$ cat config.mk
export PLATFORM = asap7
export DESIGN_NAME = mips_multicycle_control_flat
export DESIGN_NICKNAME = d
export VERILOG_FILES = /design/src/rtl/mips_multicycle_control_if.sv /design/src/rtl/mips_multicycle_control.sv /design/src/flat_wrapper.sv
export SDC_FILE = /design/constraint.sdc
export NUM_CORES = 1
export LEC_CHECK = 0
export CAP_MARGIN = 0
export CORE_MARGIN = 1
export CORE_UTILIZATION = 62
export CORNER = TC
export CTS_CLUSTER_SIZE = 24
export DETAILED_ROUTE_END_ITERATION = 16
export DONT_BUFFER_PORTS = 1
export MAX_ROUTING_LAYER = M5
export PLACE_DENSITY = 0.87
export SYNTH_ARGS = -nofsm -noshare
export SYNTH_HDL_FRONTEND = slang
export SYNTH_SLANG_ARGS = --single-unit
$ cat constraint.sdc
# times in ps, capacitances in fF
create_clock -name clk -period 340 [get_ports clk]
set_input_delay 17 -clock clk [delete_from_list [all_inputs] [get_ports clk]]
set_output_delay 17 -clock clk [all_outputs]
set_load 0.5 [all_outputs]
$ cat src/rtl/mips_multicycle_control_if.sv
// ---------------------------------------------------------------------------
// mips_multicycle_control_if
//   Bundle between the multicycle MIPS control FSM and its datapath.
//   Instruction fields and the memory handshake come from the datapath.
//   Mux selects, write strobes, the ULA opcode and status go back to it.
//
//   master : the control FSM (reads OP/Funct/mem_ready, drives the controls)
//   slave  : the datapath side (drives OP/Funct/mem_ready, reads the controls)
//
//   Signals: OP[5:0], Funct[5:0], mem_ready,
//            PCWrite, Branch, IorD, MemRead, MemWrite, IRWrite, MemtoReg,
//            RegDst, RegWrite, ULASrcA, ULASrcB[1:0], PCSrc[1:0],
//            ULAControl[ULA_CTRL_W-1:0], mem_err, state_o[3:0]
//            illegal_op (only when ILLEGAL_TRAP_EN is defined)
// ---------------------------------------------------------------------------
interface mips_multicycle_control_if #(
  parameter int ULA_CTRL_W = 3
);
  logic [5:0]            OP;
  logic [5:0]            Funct;
  logic                  mem_ready;
  logic                  PCWrite;
  logic                  Branch;
  logic                  IorD;
  logic                  MemRead;
  logic                  MemWrite;
  logic                  IRWrite;
  logic                  MemtoReg;
  logic                  RegDst;
  logic                  RegWrite;
  logic                  ULASrcA;
  logic [1:0]            ULASrcB;
  logic [1:0]            PCSrc;
  logic [ULA_CTRL_W-1:0] ULAControl;
  logic                  mem_err;
  logic [3:0]            state_o;
`ifdef ILLEGAL_TRAP_EN
  logic                  illegal_op;

  modport master (
    input  OP, Funct, mem_ready,
    output PCWrite, Branch, IorD, MemRead, MemWrite, IRWrite, MemtoReg,
           RegDst, RegWrite, ULASrcA, ULASrcB, PCSrc, ULAControl,
           mem_err, state_o, illegal_op
  );

  modport slave (
    output OP, Funct, mem_ready,
    input  PCWrite, Branch, IorD, MemRead, MemWrite, IRWrite, MemtoReg,
           RegDst, RegWrite, ULASrcA, ULASrcB, PCSrc, ULAControl,
           mem_err, state_o, illegal_op
  );
`else
  modport master (
    input  OP, Funct, mem_ready,
    output PCWrite, Branch, IorD, MemRead, MemWrite, IRWrite, MemtoReg,
           RegDst, RegWrite, ULASrcA, ULASrcB, PCSrc, ULAControl,
           mem_err, state_o
  );

  modport slave (
    output OP, Funct, mem_ready,
    input  PCWrite, Branch, IorD, MemRead, MemWrite, IRWrite, MemtoReg,
           RegDst, RegWrite, ULASrcA, ULASrcB, PCSrc, ULAControl,
           mem_err, state_o
  );
`endif
endinterface

$ cat src/rtl/mips_multicycle_control.sv
// ---------------------------------------------------------------------------
// mips_multicycle_control
//   Moore control FSM for a multicycle MIPS datapath with a shared ULA and a
//   unified memory. Supports add/sub/and/or/slt, lw, sw, beq, addi, andi,
//   ori and j. Every memory state waits on mem_ready. A wait of WAIT_MAX
//   cycles aborts the instruction, returns to FETCH and sets the sticky
//   mem_err flag.
//
//   Ports:
//     clk    rising-edge clock
//     rst_n  synchronous active-low reset
//     ctrl   mips_multicycle_control_if.master (OP/Funct/mem_ready in,
//            datapath controls, mem_err and state_o out)
//
//   Parameters:
//     ULA_CTRL_W  width of ULAControl (>= 3, codes are zero-extended)
//     WAIT_MAX    memory wait cycles before timeout (1..255)
//
//   Optional macro ILLEGAL_TRAP_EN: an unknown OP or R-type Funct enters
//   TRAP (state 12). TRAP raises illegal_op and stays there until reset.
// ---------------------------------------------------------------------------
module mips_multicycle_control #(
  parameter int ULA_CTRL_W = 3,
  parameter int WAIT_MAX   = 15
) (
  input  logic                        clk,
  input  logic                        rst_n,
  mips_multicycle_control_if.master   ctrl
);

  localparam logic [3:0] S_FETCH   = 4'd0;
  localparam logic [3:0] S_DECODE  = 4'd1;
  localparam logic [3:0] S_MEMADR  = 4'd2;
  localparam logic [3:0] S_MEMRD   = 4'd3;
  localparam logic [3:0] S_MEMWB   = 4'd4;
  localparam logic [3:0] S_MEMWR   = 4'd5;
  localparam logic [3:0] S_EXECUTE = 4'd6;
  localparam logic [3:0] S_ALUWB   = 4'd7;
  localparam logic [3:0] S_BRANCH  = 4'd8;
  localparam logic [3:0] S_IEXEC   = 4'd9;
  localparam logic [3:0] S_IWB     = 4'd10;
  localparam logic [3:0] S_JUMP    = 4'd11;
`ifdef ILLEGAL_TRAP_EN
  localparam logic [3:0] S_TRAP    = 4'd12;
`endif

  localparam logic [5:0] OP_RTYPE = 6'b000000;
  localparam logic [5:0] OP_LW    = 6'b100011;
  localparam logic [5:0] OP_SW    = 6'b101011;
  localparam logic [5:0] OP_BEQ   = 6'b000100;
  localparam logic [5:0] OP_ADDI  = 6'b001000;
  localparam logic [5:0] OP_ANDI  = 6'b001100;
  localparam logic [5:0] OP_ORI   = 6'b001101;
  localparam logic [5:0] OP_J     = 6'b000010;

  localparam logic [2:0] ULA_ADD = 3'b010;
  localparam logic [2:0] ULA_SUB = 3'b110;
  localparam logic [2:0] ULA_AND = 3'b000;
  localparam logic [2:0] ULA_OR  = 3'b001;
  localparam logic [2:0] ULA_SLT = 3'b111;

  // Last wait count before a timeout.
  localparam logic [7:0] WAIT_LAST = 8'(WAIT_MAX - 1);

  logic [3:0] state_q, state_d;
  logic [7:0] wait_q,  wait_d;
  logic       mem_err_q, mem_err_d;

  logic       mem_state;
  logic       funct_known;
  logic [2:0] funct_ula;

  // R-type function decode. An unknown Funct falls back to add.
  always_comb begin
    funct_known = 1'b1;
    case (ctrl.Funct)
      6'b100000: funct_ula = ULA_ADD;
      6'b100010: funct_ula = ULA_SUB;
      6'b100100: funct_ula = ULA_AND;
      6'b100101: funct_ula = ULA_OR;
      6'b101010: funct_ula = ULA_SLT;
      default: begin
        funct_ula   = ULA_ADD;
        funct_known = 1'b0;
      end
    endcase
  end

  assign mem_state = (state_q == S_FETCH) || (state_q == S_MEMRD) ||
                     (state_q == S_MEMWR);

  // Next-state, wait counter and timeout.
  always_comb begin
    // NOTE: every combinational output gets a default first; a path that
    // leaves one unassigned would infer a latch.
    state_d   = state_q;
    wait_d    = '0;
    mem_err_d = mem_err_q;

    case (state_q)
      S_FETCH: if (ctrl.mem_ready) state_d = S_DECODE;
      S_DECODE: begin
        case (ctrl.OP)
          OP_LW, OP_SW:               state_d = S_MEMADR;
          OP_RTYPE:                   state_d = S_EXECUTE;
          OP_BEQ:                     state_d = S_BRANCH;
          OP_ADDI, OP_ANDI, OP_ORI:   state_d = S_IEXEC;
          OP_J:                       state_d = S_JUMP;
          default: begin
`ifdef ILLEGAL_TRAP_EN
            state_d = S_TRAP;
`else
            state_d = S_FETCH;
`endif
          end
        endcase
      end
      S_MEMADR:  state_d = (ctrl.OP == OP_SW) ? S_MEMWR : S_MEMRD;
      S_MEMRD:   if (ctrl.mem_ready) state_d = S_MEMWB;
      S_MEMWR:   if (ctrl.mem_ready) state_d = S_FETCH;
      S_EXECUTE: begin
`ifdef ILLEGAL_TRAP_EN
        state_d = funct_known ? S_ALUWB : S_TRAP;
`else
        state_d = S_ALUWB;
`endif
      end
      S_IEXEC:   state_d = S_IWB;
`ifdef ILLEGAL_TRAP_EN
      S_TRAP:    state_d = S_TRAP;
`endif
      default:   state_d = S_FETCH;
    endcase

    // Count stalled memory cycles. The counter clears whenever the access
    // completes or the state is not a memory state. On the last allowed
    // stall, the instruction is dropped and control returns to FETCH.
    if (mem_state && !ctrl.mem_ready) begin
      if (wait_q == WAIT_LAST) begin
        mem_err_d = 1'b1;
        state_d   = S_FETCH;
      end else begin
        wait_d = wait_q + 8'd1;
      end
    end
  end

  always_ff @(posedge clk) begin
    // NOTE: state registers use non-blocking assignments so every flop
    // samples pre-edge values regardless of block ordering.
    if (!rst_n) begin
      state_q   <= S_FETCH;
      wait_q    <= '0;
      mem_err_q <= 1'b0;
    end else begin
      state_q   <= state_d;
      wait_q    <= wait_d;
      mem_err_q <= mem_err_d;
    end
  end

  // Moore outputs. In FETCH, IRWrite and PCWrite follow mem_ready, so they
  // fire only on the cycle the instruction word actually arrives.
  always_comb begin
    ctrl.PCWrite    = 1'b0;
    ctrl.Branch     = 1'b0;
    ctrl.IorD       = 1'b0;
    ctrl.MemRead    = 1'b0;
    ctrl.MemWrite   = 1'b0;
    ctrl.IRWrite    = 1'b0;
    ctrl.MemtoReg   = 1'b0;
    ctrl.RegDst     = 1'b0;
    ctrl.RegWrite   = 1'b0;
    ctrl.ULASrcA    = 1'b0;
    ctrl.ULASrcB    = 2'b00;
    ctrl.PCSrc      = 2'b00;
    ctrl.ULAControl = ULA_CTRL_W'(ULA_ADD);
`ifdef ILLEGAL_TRAP_EN
    ctrl.illegal_op = 1'b0;
`endif

    case (state_q)
      S_FETCH: begin
        ctrl.MemRead = 1'b1;
        ctrl.ULASrcB = 2'b01;
        ctrl.IRWrite = ctrl.mem_ready;
        ctrl.PCWrite = ctrl.mem_ready;
      end
      S_DECODE:  ctrl.ULASrcB = 2'b11;
      S_MEMADR: begin
        ctrl.ULASrcA = 1'b1;
        ctrl.ULASrcB = 2'b10;
      end
      S_MEMRD: begin
        ctrl.IorD    = 1'b1;
        ctrl.MemRead = 1'b1;
      end
      S_MEMWB: begin
        ctrl.MemtoReg = 1'b1;
        ctrl.RegWrite = 1'b1;
      end
      S_MEMWR: begin
        ctrl.IorD     = 1'b1;
        ctrl.MemWrite = 1'b1;
      end
      S_EXECUTE: begin
        ctrl.ULASrcA    = 1'b1;
        ctrl.ULAControl = ULA_CTRL_W'(funct_ula);
      end
      S_ALUWB: begin
        ctrl.RegDst   = 1'b1;
        ctrl.RegWrite = 1'b1;
      end
      S_BRANCH: begin
        ctrl.ULASrcA    = 1'b1;
        ctrl.ULAControl = ULA_CTRL_W'(ULA_SUB);
        ctrl.Branch     = 1'b1;
        ctrl.PCSrc      = 2'b01;
      end
      S_IEXEC: begin
        ctrl.ULASrcA = 1'b1;
        ctrl.ULASrcB = 2'b10;
        if (ctrl.OP == OP_ANDI)     ctrl.ULAControl = ULA_CTRL_W'(ULA_AND);
        else if (ctrl.OP == OP_ORI) ctrl.ULAControl = ULA_CTRL_W'(ULA_OR);
      end
      S_IWB:     ctrl.RegWrite = 1'b1;
      S_JUMP: begin
        ctrl.PCSrc   = 2'b10;
        ctrl.PCWrite = 1'b1;
      end
`ifdef ILLEGAL_TRAP_EN
      S_TRAP: begin
        ctrl.ULAControl = '0;
        ctrl.illegal_op = 1'b1;
      end
`endif
      default: ;
    endcase

    // A synchronous reset only takes effect at the edge. This gating keeps
    // a half-finished instruction from issuing strobes during the reset
    // cycle itself.
    if (!rst_n) begin
      ctrl.PCWrite  = 1'b0;
      ctrl.Branch   = 1'b0;
      ctrl.MemRead  = 1'b0;
      ctrl.MemWrite = 1'b0;
      ctrl.IRWrite  = 1'b0;
      ctrl.RegWrite = 1'b0;
    end
  end

  assign ctrl.state_o = state_q;
  assign ctrl.mem_err = mem_err_q;

endmodule

$ cat src/flat_wrapper.sv
// flat-port wrapper written by rule: the top's interface ports become plain ports
module mips_multicycle_control_flat 
#(
  parameter int ULA_CTRL_W = 3,
  parameter int WAIT_MAX   = 15
)
  (clk, rst_n, ctrl_OP, ctrl_Funct, ctrl_mem_ready, ctrl_PCWrite, ctrl_Branch, ctrl_IorD, ctrl_MemRead, ctrl_MemWrite, ctrl_IRWrite, ctrl_MemtoReg, ctrl_RegDst, ctrl_RegWrite, ctrl_ULASrcA, ctrl_ULASrcB, ctrl_PCSrc, ctrl_ULAControl, ctrl_mem_err, ctrl_state_o);
  mips_multicycle_control_if #(.ULA_CTRL_W(ULA_CTRL_W)) ctrl_i ();
  input  logic clk;
  input  logic rst_n;
  input wire logic [$bits(ctrl_i.OP)-1:0] ctrl_OP;
  input wire logic [$bits(ctrl_i.Funct)-1:0] ctrl_Funct;
  input wire logic [$bits(ctrl_i.mem_ready)-1:0] ctrl_mem_ready;
  output wire logic [$bits(ctrl_i.PCWrite)-1:0] ctrl_PCWrite;
  output wire logic [$bits(ctrl_i.Branch)-1:0] ctrl_Branch;
  output wire logic [$bits(ctrl_i.IorD)-1:0] ctrl_IorD;
  output wire logic [$bits(ctrl_i.MemRead)-1:0] ctrl_MemRead;
  output wire logic [$bits(ctrl_i.MemWrite)-1:0] ctrl_MemWrite;
  output wire logic [$bits(ctrl_i.IRWrite)-1:0] ctrl_IRWrite;
  output wire logic [$bits(ctrl_i.MemtoReg)-1:0] ctrl_MemtoReg;
  output wire logic [$bits(ctrl_i.RegDst)-1:0] ctrl_RegDst;
  output wire logic [$bits(ctrl_i.RegWrite)-1:0] ctrl_RegWrite;
  output wire logic [$bits(ctrl_i.ULASrcA)-1:0] ctrl_ULASrcA;
  output wire logic [$bits(ctrl_i.ULASrcB)-1:0] ctrl_ULASrcB;
  output wire logic [$bits(ctrl_i.PCSrc)-1:0] ctrl_PCSrc;
  output wire logic [$bits(ctrl_i.ULAControl)-1:0] ctrl_ULAControl;
  output wire logic [$bits(ctrl_i.mem_err)-1:0] ctrl_mem_err;
  output wire logic [$bits(ctrl_i.state_o)-1:0] ctrl_state_o;
  assign ctrl_i.OP = ctrl_OP;
  assign ctrl_i.Funct = ctrl_Funct;
  assign ctrl_i.mem_ready = ctrl_mem_ready;
  assign ctrl_PCWrite = ctrl_i.PCWrite;
  assign ctrl_Branch = ctrl_i.Branch;
  assign ctrl_IorD = ctrl_i.IorD;
  assign ctrl_MemRead = ctrl_i.MemRead;
  assign ctrl_MemWrite = ctrl_i.MemWrite;
  assign ctrl_IRWrite = ctrl_i.IRWrite;
  assign ctrl_MemtoReg = ctrl_i.MemtoReg;
  assign ctrl_RegDst = ctrl_i.RegDst;
  assign ctrl_RegWrite = ctrl_i.RegWrite;
  assign ctrl_ULASrcA = ctrl_i.ULASrcA;
  assign ctrl_ULASrcB = ctrl_i.ULASrcB;
  assign ctrl_PCSrc = ctrl_i.PCSrc;
  assign ctrl_ULAControl = ctrl_i.ULAControl;
  assign ctrl_mem_err = ctrl_i.mem_err;
  assign ctrl_state_o = ctrl_i.state_o;
  mips_multicycle_control #(.ULA_CTRL_W(ULA_CTRL_W), .WAIT_MAX(WAIT_MAX)) u_core (.clk(clk), .rst_n(rst_n), .ctrl(ctrl_i));
endmodule
# Word level (Yosys, flattened, before mapping)
# Cells that the tools add are included.
# totals
register_bits	13
in_bits	15
out_inout_bits	22
wordCells	74
# op_classes
n_addsub	1
n_eq_ne	23
muxes	30
n_bitwise	2
reduce_logical	15
# ops
op	count
equality test 6 bit, second input constant	6
case mux 4 bit (7 select lines)	1
two-way mux 4 bit	5
case mux 4 bit (5 select lines)	1
equality test 6 x 4 -> 1 bit, second input constant	3
equality test 4 x 3 -> 1 bit, second input constant	4
equality test 4 bit, second input constant	4
two-way mux 1 bit	15
case mux 3 bit (4 select lines)	1
case mux 3 bit (3 select lines)	1
OR reduction 3 bit	3
adder 8 x 1 -> 8 bit, second input constant	1
equality test 4 x 2 -> 1 bit, second input constant	2
equality test 8 x 4 -> 1 bit, second input constant	1
OR reduction 2 bit	4
equality test 6 x 2 -> 1 bit, second input constant	1
equality test 6 x 3 -> 1 bit, second input constant	1
logical NOT 6 bit	1
two-way mux 3 bit	2
case mux 2 bit (3 select lines)	1
equality test 4 x 1 -> 1 bit, second input constant	1
logical NOT 4 bit	1
case mux 2 bit (2 select lines)	1
OR reduction 4 bit	1
7 further kinds	9

# Longest topological paths before layout
# Gate-level depths: netlist of the first run.
# depth
ltp_word	6
mapped_depth	6
depth_no_buf	5

# Least setup slack after synthesis of the first run
# No wires, ideal clock.
# synth_path
kind	register -> register
startpoint	register u_core.wait_q[0]
endpoint	register u_core.wait_q[7]
setup_ps	15.0
arrival_time_ps	231.5
required_ps	325.0
path_slack_ps	93.4
path_stages_with_launch	6
n_path_buf	0
synth_period_minus_slack_ps	246.6
cell_sequence	DFFHQNx1 OR4x1 OR2x2 OR3x1 XOR2x2 AND2x4
# synth_via
elab_chain_len	2
word_cells_on_any_way	3
classes_between	1 x add/sub; 1 x eq/ne; 1 x reduce/logical
# synth_rtl
item	line	source
start: declaration	mips_multicycle_control.sv:66	logic [7:0] wait_q, wait_d;
start signal: assignment	mips_multicycle_control.sv:157	wait_q <= wait_d;
branches (longest 2 deep; another with adder 8 x 1 -> 8 bit)	--	
# Parallel ways; which one is timed is not known.
# A chain may end at the register's enable or synchronous reset.

# Final worst setup path of the first run
# layout_path
startpoint	register u_core.state_q[1], in the netlist u_core.ctrl.state_o[1]
endpoint	output port ctrl_ULAControl[0]
# layout_via
elab_chain_len	2
word_cells_on_any_way	4
classes_between	3 x eq/ne; 1 x mux
# layout_rtl
item	line	source
start: declaration	mips_multicycle_control.sv:65	logic [3:0] state_q, state_d;
start signal: assignment	mips_multicycle_control.sv:156	state_q <= state_d;
equality test 4 bit or equality test 4 x 3 -> 1 bit (tied branches)	mips_multicycle_control.sv:182	case (state_q)
case mux 3 bit (3 select lines) (*)	mips_multicycle_control.sv:182	
end: declaration	flat_wrapper.sv:26	output wire logic [$bits(ctrl_i.ULAControl)-1:0] ctrl_ULAControl;
# Every way passes the cells marked *; elsewhere a longest branch is shown, timed or not.

==> flow_metrics.py, run 1 <==
metrics = {
    "placed_design": {
        "detailedPlace.worstSlack_ps": 78.64,
        "number_of_input_and_output_port_buffers_inserted": 0,
        "gp_routability_congestion": 0.6201,
        "post-place-cells": 176,
        "detailedPlacementHpwl_um": 253,
        "detailed_place.area_um2": 16.50,
    },
    "clock_tree": {
        "clock_sink_count": 13,
        "hold_buffers": 3,
        "clock_tree.root_cell": "BUFx2",
        "ctsHtreeMaxLevel": 1,
        "cts.reportedPaths.clkPinSlew_ps": 22,
        "worstSkewPairLatency_ps": 41,
        "cts_tree": "built",
        "ctsLongestPathBuffers": 2,
        "cts.repair_timing.setup_buffer_count": 0,
        "cts_made_buffers": 3,
        "post_cts_resize_count": 0,
    },
    "drt": {
        "top_signal_layer_used": "M5",
        "m3WireLength_um": 147,
        "wl_um": 313,
        "route.detailed.wl_per_inst_um": 1.710,
        "detailedRoute.firstPassIterationCount": 4,
        "route.detailed.vias_per_inst": 7.240,
        "drt-initial-drc-count": 66,
        "routed-via-count": 1325,
        "ant_nets": 0,
        "drc_violations": 0,
        "drt-m2-wl_um": 100,
        "m4RoutedLength_um": 46,
    },
    "worst_setup_path": {
        "timing.critical_path.fanout_max": 13,
        "critical_path_class": "flop to primary output",
        "critical_path_sink_type": "primary output",
        "cpLargestDelayFamily": "flip-flops",
        "critical_path_arrival_ps": 297,
        "critPathMaxStageDelay_ps": 97,
        "critPathBufInv": 1,
        "cp-start-kind": "flop",
        "cp_data_required_time_ps": 323,
        "cp_cell_sequence": "INVx1, AND3x1, AO33x2, AO21x1",
        "slowest_stage_cell_on_the_critical_path": "DFFHQNx1",
    },
    "cells_and_area": {
        "area_growth_pct": 5.421,
        "fillCellCount": 141,
        "storage_cell_area_um2": 3.791,
        "layoutNonFillerInstCount": 183,
        "postLayoutCellArea_um2": 17.01,
        "layout_commonest_cell": "AND3x1",
        "area_of_the_multi_input_gates_um2": 10.91,
        "finish.net_count": 163,
        "drive_above_1_share": 0.3129,
        "antenna-diode-count": 0,
        "commonest_non_fill_non_tap_cells_in_the_layout": "AND3x1 (23), AO21x1 (14), AND2x2 (13), DFFHQNx1 (13), INVx1 (11)",
    },
    "global_routing": {
        "grt_max_degree": 15,
        "overflow_left_after_global_routing": 0,
        "grt_pass1_wl_um": 503,
        "grt_pass1_vias": 1208,
        "grt.total_usage": 0.09989,
    },
    "sta": {
        "fin_crit_ps": 313.6,
        "setup_total_negative_slack_ps": 0,
        "drv_slew": 0,
        "rsz0062_at_grt": "false",
        "max_slew_margin": 0.6796,
        "final.setup.worst_slack_ps": 26.42,
        "timing_hold_violations_final": 0,
        "min_period_over_period": 0.9223,
        "fmax_ghz": 3.189,
        "setup_viol": 0,
        "clock_skew_after_layout_ps": 2.885,
        "tightestPinTransition_ps": 102.5,
    },
    "power": {
        "powerDensity_nw_per_um2": 5178,
        "p_total_uw": 88.11,
        "total_leakage_power_uw": 0.01601,
        "vdd_ir_drop_max_mv": 2.585,
    },
    "floorplan": {
        "start_util": 0.6543,
        "die_height_um": 7.102,
        "pin_count": 37,
        "design.die.area_um2": 50.44,
        "core_area_um2": 24.67,
        "die_w_um": 7.102,
        "site_row_count": 18,
    },
    "synth": {
        "mapped_cells": 148,
        "mapped_area_um2": 16.14,
        "avgSynthCellArea_um2": 0.1091,
        "synth_cell_type_count": 30,
        "synth.net_count": 163,
        "ys.warnings.count": 1,
        "synth_sequential_area_ratio": 0.2349,
        "ys_seq_elements": 13,
    },
    "min_path": {
        "hold_path_class": "primary input to flop",
    },
    "run": {
        "max_cap_violations": 0,
    },
    "run_status": {
        "result_of_the_run": "finished clean",
    },
}
[routing by layer]
layer  up-vias  GRT usage
M1         514          -
M2         667     0.1545
M3         119     0.1501
M4          25    0.03673
M5           0    0.03498
M6           0          -
M7           -          -
[kinds of logic (layout without fill, tap and decap cells)]
family / count (synthesis) / in the layout / synth area share
and+or+nand+nor: 74 / 74 / 0.4210
AOI/OAI and AO/OA: 34 / 34 / 0.2159
buffers and inverters: 23 / 22 / 0.08943
DFF: 13 / 13 / 0.2349
xor gates and xnor gates: 3 / 3 / 0.03071
adders and majority gates: 1 / 1 / 0.008130
[Yosys cell counts]
cell type | n | area (um^2)
XOR2x2 | 2 | 0.3208
AOI21x1 | 3 | 0.3499
INVx2 | 2 | 0.1166
DFFHQNx1 | 13 | 3.791
MAJx2 | 1 | 0.1312
AND2x2 | 13 | 1.137
AND3x1 | 23 | 2.012
AND4x1 | 5 | 0.5103
AO21x1 | 14 | 1.225
BUFx2 | 7 | 0.5103
OR4x1 | 2 | 0.2041
AND4x2 | 1 | 0.1166
NOR2x1 | 7 | 0.6124
AND2x4 | 1 | 0.1458
OR5x1 | 1 | 0.1166
OR3x1 | 6 | 0.5249
NOR3x1 | 1 | 0.1604
OA211x2 | 5 | 0.5832
OR2x2 | 3 | 0.2624
OAI21x1 | 2 | 0.2333
INVx3 | 1 | 0.07290
BUFx6f | 1 | 0.1458
AND5x1 | 1 | 0.1166
OA21x2 | 8 | 0.8165
AO22x1 | 1 | 0.1312
BUFx4f | 1 | 0.1166
INVx1 | 11 | 0.4811
XOR2x1 | 1 | 0.1750
NAND2x1 | 10 | 0.8748
AO33x2 | 1 | 0.1458
[power by group]
part	switching, uW	internal (uW)	total (uW)
logic	6.70	7.83	14.5
registers	1.81	45.9	47.7
clock network	13.9	11.9	25.8
[registers in the layout, indices dropped and copies added (netlist names)]
name                 flops
u_core.wait_q            8
u_core.ctrl.state_o      4
u_core.ctrl.mem_err      1
[final cells by class]
cell class,instances,share of cell area
tap,36,0.06170
sequential,13,0.2228
timing repair buffer,4,0.01799
clock buffer,4,0.01714
multi-input combinational,112,0.6410
inverter,14,0.03942
[path summary, 6_finish.rpt]
| path | cells past startpoint | from | slack [ps] | end |
|---|---|---|---|---|
| max | 4 | u_core.ctrl.state_o[1] | 26 | ctrl_ULAControl[0] |
| min | 3 | ctrl_OP[1] | 2 | u_core.ctrl.state_o[3] |
| max reg2reg | 5 | u_core.ctrl.state_o[1] | 78 | u_core.ctrl.state_o[0] |
| min reg2reg | 2 | u_core.wait_q[3] | 69 | u_core.wait_q[3] |
[worst reg2reg max path, stage by stage (launching register included)]
cell and delay (ps):
DFFHQNx1 97, INVx1 54, AO21x1 33, AO21x1 20, OA211x2 38, OA21x2 20
[through the flow]
step                      hold slack, ps  utilization
after global routing               1.608       0.6897
after floorplan                    47.56            -
after CTS                          1.757       0.6897
final                              2.344       0.6897
after detailed placement           21.12       0.6690
after global placement             21.00       0.6690
No activity file was read; power rests on OpenSTA's default activity.
==> run 2, diff against run 1 <==
ABC_AREA = 1   (was unset)
CORE_UTILIZATION = 63   (was 62)
PLACE_DENSITY = 0.88   (was 0.87)
==> run 2 against run 1 <==
- cell area is 26% higher
- die area is 17% higher
- via count is 2.9% higher
- maximum frequency is 4.0% higher
- register-to-register slack worse by 31 ps
- clock-buffer cell count stayed put
- core utilization is 1.3 points higher
- critical path depth is 2 higher
- critical endpoint is now ctrl_ULAControl[1]
- highest routed layer unchanged
==> flow_metrics.py, run 2 <==
metrics = {
    "worst_setup_path": {
        "critical_path_sink_type": "primary output",
        "worst_path_most_repeated_cell": "NAND2x1",
        "cp-start-kind": "flop",
        "cpLargestDelayFamily": "flip-flops",
        "critical_path_arrival_ps": 285,
        "cp_data_required_time_ps": 323,
        "critPathBufInv": 1,
        "slowest_stage_cell_on_the_critical_path": "DFFHQNx1",
        "critical_path_class": "flop to primary output",
        "cp_cell_sequence": "INVx11, NAND2x1, NOR2x1, AND3x1, AOI21x1, NAND2x1",
        "critPathMaxStageDelay_ps": 107,
        "timing.critical_path.fanout_max": 6,
    },
    "cells_and_area": {
        "commonest_non_fill_non_tap_cells_in_the_layout": "NOR2x1 (42), NAND2x1 (25), INVx1 (20)",
        "antenna-diode-count": 0,
        "area_growth_pct": 5.208,
        "fillCellCount": 161,
        "drive_above_1_share": 0.2459,
        "flip_flop_count_of_the_largest_register_all_copies_and_words_added": 8,
        "storage_cell_area_um2": 3.791,
        "layout.core_utilization": 0.7024,
        "finish.net_count": 199,
        "area_of_the_multi_input_gates_um2": 14.58,
        "layout_commonest_cell": "NOR2x1",
        "max_flop_register": "u_core.wait_q",
    },
    "synth": {
        "combinational_family_with_the_most_area_after_synthesis": "simple AND/OR/NAND/NOR gates",
        "synth_cell_type_count": 25,
        "yosys.area_share.simple": 0.5414,
        "yosys.area_share.xor_xnor": 0.04708,
        "yosys.area.top_type": "DFFHQNx1",
        "synth.net_count": 195,
        "synth_sequential_area_ratio": 0.1854,
        "ys_seq_elements": 13,
        "top_cells_by_area_in_the_synthesized_netlist": "DFFHQNx1 (19%), NOR2x1 (18%), NAND2x1 (11%)",
        "postSynth.asyncResetShare": 0,
        "ys.warnings.count": 1,
        "yosysMostFrequentCell": "NOR2x1",
        "post_synth_fa_ha_maj_area_fraction": 0,
        "yosysTopAreaCellShare": 0.1854,
        "synth_common_cells": "NOR2x1 (42), NAND2x1 (25), INVx1 (20)",
        "mapped_area_um2": 20.44,
        "avgSynthCellArea_um2": 0.1136,
        "share_of_the_synthesized_area_in_compound_gates_ao_oa_aoi_oai": 0.1248,
        "mapped_cells": 180,
        "ys.flop_type": "DFFHQNx1",
    },
    "sta": {
        "rsz0062_at_grt": "false",
        "fmax_ghz": 3.316,
        "drv_slew": 0,
        "fin_crit_ps": 301.6,
        "setup_viol": 0,
        "timing_hold_violations_final": 0,
        "setup_total_negative_slack_ps": 0,
        "clock_skew_after_layout_ps": 3.044,
        "max_slew_margin": 0.6148,
        "tightestPinTransition_ps": 123.3,
        "min_period_over_period": 0.8869,
    },
    "floorplan": {
        "die_w_um": 7.696,
        "start_util": 0.6676,
        "design.die.area_um2": 59.23,
        "site_row_count": 20,
        "die_height_um": 7.696,
        "core_area_um2": 30.62,
        "pin_count": 37,
    },
    "placed_design": {
        "gp_routability_congestion": 0.5237,
        "detailedPlacementHpwl_um": 303.3,
        "number_of_input_and_output_port_buffers_inserted": 0,
    },
    "min_path": {
        "hold_path_class": "primary input to flop",
    },
    "drt": {
        "detailedRoute.firstPassIterationCount": 2,
        "m4RoutedLength_um": 38,
        "top_signal_layer_used": "M5",
        "drt-initial-drc-count": 21,
        "m3WireLength_um": 175,
        "route.detailed.wl_per_inst_um": 1.592,
        "ant_nets": 0,
        "drc_violations": 0,
        "route.detailed.vias_per_inst": 6.117,
        "wl_um": 355,
        "drt-m2-wl_um": 120,
        "routed-via-count": 1364,
    },
    "clock_tree": {
        "ctsHtreeMaxLevel": 1,
        "clock_tree.root_cell": "BUFx2",
        "cts_made_buffers": 3,
        "clock_sink_count": 13,
        "post_cts_resize_count": 0,
        "cts.reportedPaths.clkPinSlew_ps": 25,
        "ctsLongestPathBuffers": 2,
        "cts.repair_timing.setup_buffer_count": 0,
        "worstSkewPairLatency_ps": 42,
        "cts_tree": "built",
    },
    "run": {
        "max_cap_violations": 0,
    },
    "power": {
        "vdd_ir_drop_max_mv": 4.483,
        "powerDensity_nw_per_um2": 4848,
        "total_leakage_power_uw": 0.01867,
        "p_total_uw": 104.2,
    },
    "global_routing": {
        "grt_max_degree": 9,
        "overflow_left_after_global_routing": 0,
        "grt.total_usage": 0.1008,
        "grt_pass1_wl_um": 588,
        "grt_pass1_vias": 1312,
    },
    "run_status": {
        "result_of_the_run": "finished clean",
    },
}
run 2: changes by cell type after synthesis, moves of 5 or more:
cell     before  now
AND2x2       13    5
AND3x1       23    4
AO21x1       14    7
BUFx2         7    1
INVx1        11   20
NAND2x1      10   25
NAND2x2       0    5
NAND3x1       0    9
NOR2x1        7   42
NOR2x2        0   10
OA211x2       5    0
OA21x2        8    3
OAI21x1       2    7
run 2: metrics by stage:
step | area, um^2 | cells | setup slack [ps] | hold slack (ps)
after floorplan | 20.44 | 180 | 95.94 | 34.53
after global placement | 20.86 | 216 | 60.72 | 31.49
after detailed placement | 20.86 | 216 | 54.12 | 33.52
after CTS | 21.51 | 223 | 39.56 | 3.267
after global routing | 21.51 | 223 | 31.24 | 1.934
final | 21.51 | 223 | 38.45 | 2.086
run 2: where the power goes:
group	leakage (uW)	switching, uW	internal (uW)
registers	0.00286	1.56	45.9
clock network	0.000512	15.4	21.3
logic	0.0153	13.2	6.81
run 2: kinds of logic (layout without fill, tap and decap cells):
logic type | count (synthesis) | after routing
DFF | 13 | 13
AOI/OAI and AO/OA | 24 | 24
xor gates and xnor gates | 6 | 6
and+or+nand+nor | 108 | 108
buffers and inverters | 29 | 32
run 2: path summary, 6_finish.rpt:
path                            depth (start not counted)  slack [ps]                   start                  end
worst min-delay path                                    3           2          ctrl_mem_ready  u_core.ctrl.mem_err
worst max-delay path                                    6          38  u_core.ctrl.state_o[1]   ctrl_ULAControl[1]
worst max register to register                          5          47  u_core.ctrl.state_o[1]     u_core.wait_q[7]
worst min register to register                          1          55     u_core.ctrl.mem_err  u_core.ctrl.mem_err
run 2: final cells by class:
| class | count | share of cell area |
|---|---|---|
| Clock buffer | 4 | 0.01966 |
| Multi-Input combinational cell | 138 | 0.6780 |
| Inverter | 25 | 0.06169 |
| Timing Repair Buffer | 3 | 0.01017 |
| Tap cell | 40 | 0.05424 |
| Sequential cell | 13 | 0.1763 |
run 2: routing by layer:
metal  vias up  GRT usage
M5           0    0.02453
M6           0          -
M3          76     0.1629
M4          29    0.03463
M1         558          -
M2         701     0.1528
M7           -          -
run 2: worst reg2reg max path: cells and delay by family (launching register included):
family	cells	stage delay [ps]
AOI/OAI and AO/OA	1	25
DFF	1	101
and+or+nand+nor	4	163
run 2: timing repair:
item | CTS | global route
hold buffers | 3 | 0
setup endpoints to repair | 0 | 0
endpoints found under the hold margin | 4 | 0
==> run 3, diff against run 2 <==
ABC_AREA = unset   (was 1)
CORE_UTILIZATION = 62   (was 63)
PLACE_DENSITY = 0.85   (was 0.88)
==> run 3 against run 2 <==
- combinational power shrank 28%
- critical path depth shrank 1
- hold slack lost 0.65 ps
- global-route usage shrank 0.18 points
- clock power shrank 28%
- sequential share of layout area grew 4.7 points
- sequential cell count is the same
- register-to-register slack gained 33 ps
- setup slack lost 10 ps
- non-clock buffer count grew 1
- critical path type unchanged
- critical endpoint is now ctrl_ULAControl[0]
- largest cell class unchanged
==> flow_metrics.py, run 3 (synthesis results as in run 1) <==
metrics = {
    "sta": {
        "setup_viol": 0,
        "setup_total_negative_slack_ps": 0,
        "clock_skew_after_layout_ps": 2.717,
        "rsz0062_at_grt": "false",
        "fin_crit_ps": 311.7,
        "timing_hold_violations_final": 0,
        "final.setup.worst_slack_ps": 28.29,
        "drv_slew": 0,
        "tightestPinTransition_ps": 103.2,
        "max_slew_margin": 0.6777,
        "fmax_ghz": 3.208,
        "min_period_over_period": 0.9168,
    },
    "placed_design": {
        "gp_routability_congestion": 0.6046,
        "detailedPlacementHpwl_um": 250.1,
        "number_of_input_and_output_port_buffers_inserted": 0,
        "detailedPlace.worstSlack_ps": 79.06,
    },
    "cells_and_area": {
        "finish.net_count": 163,
        "layout.core_utilization": 0.6897,
        "flip_flop_count_of_the_largest_register_all_copies_and_words_added": 8,
        "antenna-diode-count": 0,
        "max_flop_register": "u_core.wait_q",
        "area_growth_pct": 5.421,
        "layout_commonest_cell": "AND3x1",
        "commonest_non_fill_non_tap_cells_in_the_layout": "AND3x1 (23), AO21x1 (14), AND2x2 (13), DFFHQNx1 (13), INVx1 (11)",
        "drive_above_1_share": 0.3129,
    },
    "worst_setup_path": {
        "cp_data_required_time_ps": 323,
        "critPathBufInv": 1,
        "timing.critical_path.fanout_max": 13,
        "critPathMaxStageDelay_ps": 94,
        "worst_path_most_repeated_cell": "AND2x2",
        "cp_cell_sequence": "INVx2, AND2x2, AND2x2, AO33x2, AO21x1",
        "slowest_stage_cell_on_the_critical_path": "DFFHQNx1",
        "cp-start-kind": "flop",
        "critical_path_class": "flop to primary output",
        "cpLargestDelayFamily": "flip-flops",
        "critical_path_sink_type": "primary output",
        "critical_path_arrival_ps": 295,
    },
    "power": {
        "vdd_ir_drop_max_mv": 3.191,
        "powerDensity_nw_per_um2": 5205,
        "total_leakage_power_uw": 0.01601,
    },
    "clock_tree": {
        "clock_sink_count": 13,
        "cts_tree": "built",
        "clock_tree.root_cell": "BUFx2",
        "hold_buffers": 3,
        "worstSkewPairLatency_ps": 41,
        "cts.reportedPaths.clkPinSlew_ps": 24,
        "cts_made_buffers": 3,
        "ctsLongestPathBuffers": 2,
        "ctsHtreeMaxLevel": 1,
        "post_cts_resize_count": 0,
        "cts.repair_timing.setup_buffer_count": 0,
    },
    "floorplan": {
        "site_row_count": 18,
        "start_util": 0.6543,
        "design.die.area_um2": 50.44,
        "pin_count": 37,
        "die_height_um": 7.102,
        "die_w_um": 7.102,
        "core_area_um2": 24.67,
    },
    "drt": {
        "routed-via-count": 1284,
        "detailedRoute.firstPassIterationCount": 2,
        "m3WireLength_um": 151,
        "drt-m2-wl_um": 101,
        "m4RoutedLength_um": 44,
        "drt-initial-drc-count": 47,
        "wl_um": 315,
        "route.detailed.vias_per_inst": 7.016,
        "route.detailed.wl_per_inst_um": 1.721,
        "drc_violations": 0,
        "top_signal_layer_used": "M5",
        "ant_nets": 0,
    },
    "global_routing": {
        "grt_pass1_vias": 1189,
        "grt_pass1_wl_um": 509,
        "grt_max_degree": 14,
        "grt.total_usage": 0.09894,
        "overflow_left_after_global_routing": 0,
    },
    "run_status": {
        "result_of_the_run": "finished clean",
    },
    "run": {
        "max_cap_violations": 0,
    },
    "min_path": {
        "hold_path_class": "primary input to flop",
    },
}
-- run 3: changes by cell type in the layout (fill, tap and decap cells not counted), sizes merged, moves of 9 or more --
cell	delta
NOR2	-45
NAND2	-20
AND3	+19
INV	-11
AND2	+9
NAND3	-9
-- run 3: metrics by stage --
stage / instances / total power, uW / instance area [um^2] / hold slack (ps)
CTS: 183 / 88.28 / 17.01 / 1.943
finish: 183 / 88.56 / 17.01 / 1.433
global route: 183 / 90.84 / 17.01 / 1.531
detailed placement: 176 / 63.56 / 16.50 / 21.19
floorplan: 148 / 64.78 / 16.14 / 47.56
global placement: 176 / 63.31 / 16.50 / 20.98
-- run 3: cell type report --
class,count,area [um^2]
tap,36,1.050
sequential,13,3.791
inverter,14,0.6707
multi-input combinational,112,10.91
timing repair buffer,4,0.3062
clock buffer,4,0.2916
fill,147,7.655
-- run 3: per-layer routing --
| layer | global-route usage | up-vias |
|---|---|---|
| M4 | 0.03589 | 21 |
| M2 | 0.1552 | 647 |
| M7 | - | - |
| M6 | - | 0 |
| M3 | 0.1526 | 103 |
| M5 | 0.02730 | 0 |
| M1 | - | 513 |
-- run 3: report_power, final --
| group | leakage [uW] | internal [uW] | switching [uW] |
|---|---|---|---|
| Sequential | 0.00286 | 45.9 | 1.83 |
| Clock | 0.000273 | 11.9 | 14.5 |
| Combinational | 0.0129 | 7.84 | 6.62 |
-- run 3: tightest hold or removal path: cells and delay by family --
| family | cells | cell delay [ps] |
|---|---|---|
| AO/OA/AOI/OAI | 2 | 24 |
| AND/OR/NAND/NOR | 1 | 18 |
-- run 3: path summary, 6_finish.rpt --
path	startpoint	endpoint	slack, ps	cells after the start
worst max-delay path	u_core.ctrl.state_o[3]	ctrl_ULAControl[0]	28	5
worst min-delay path	ctrl_OP[1]	u_core.ctrl.state_o[3]	1	3
worst max register to register	u_core.wait_q[0]	u_core.wait_q[7]	79	5
worst min register to register	u_core.wait_q[3]	u_core.wait_q[3]	70	2
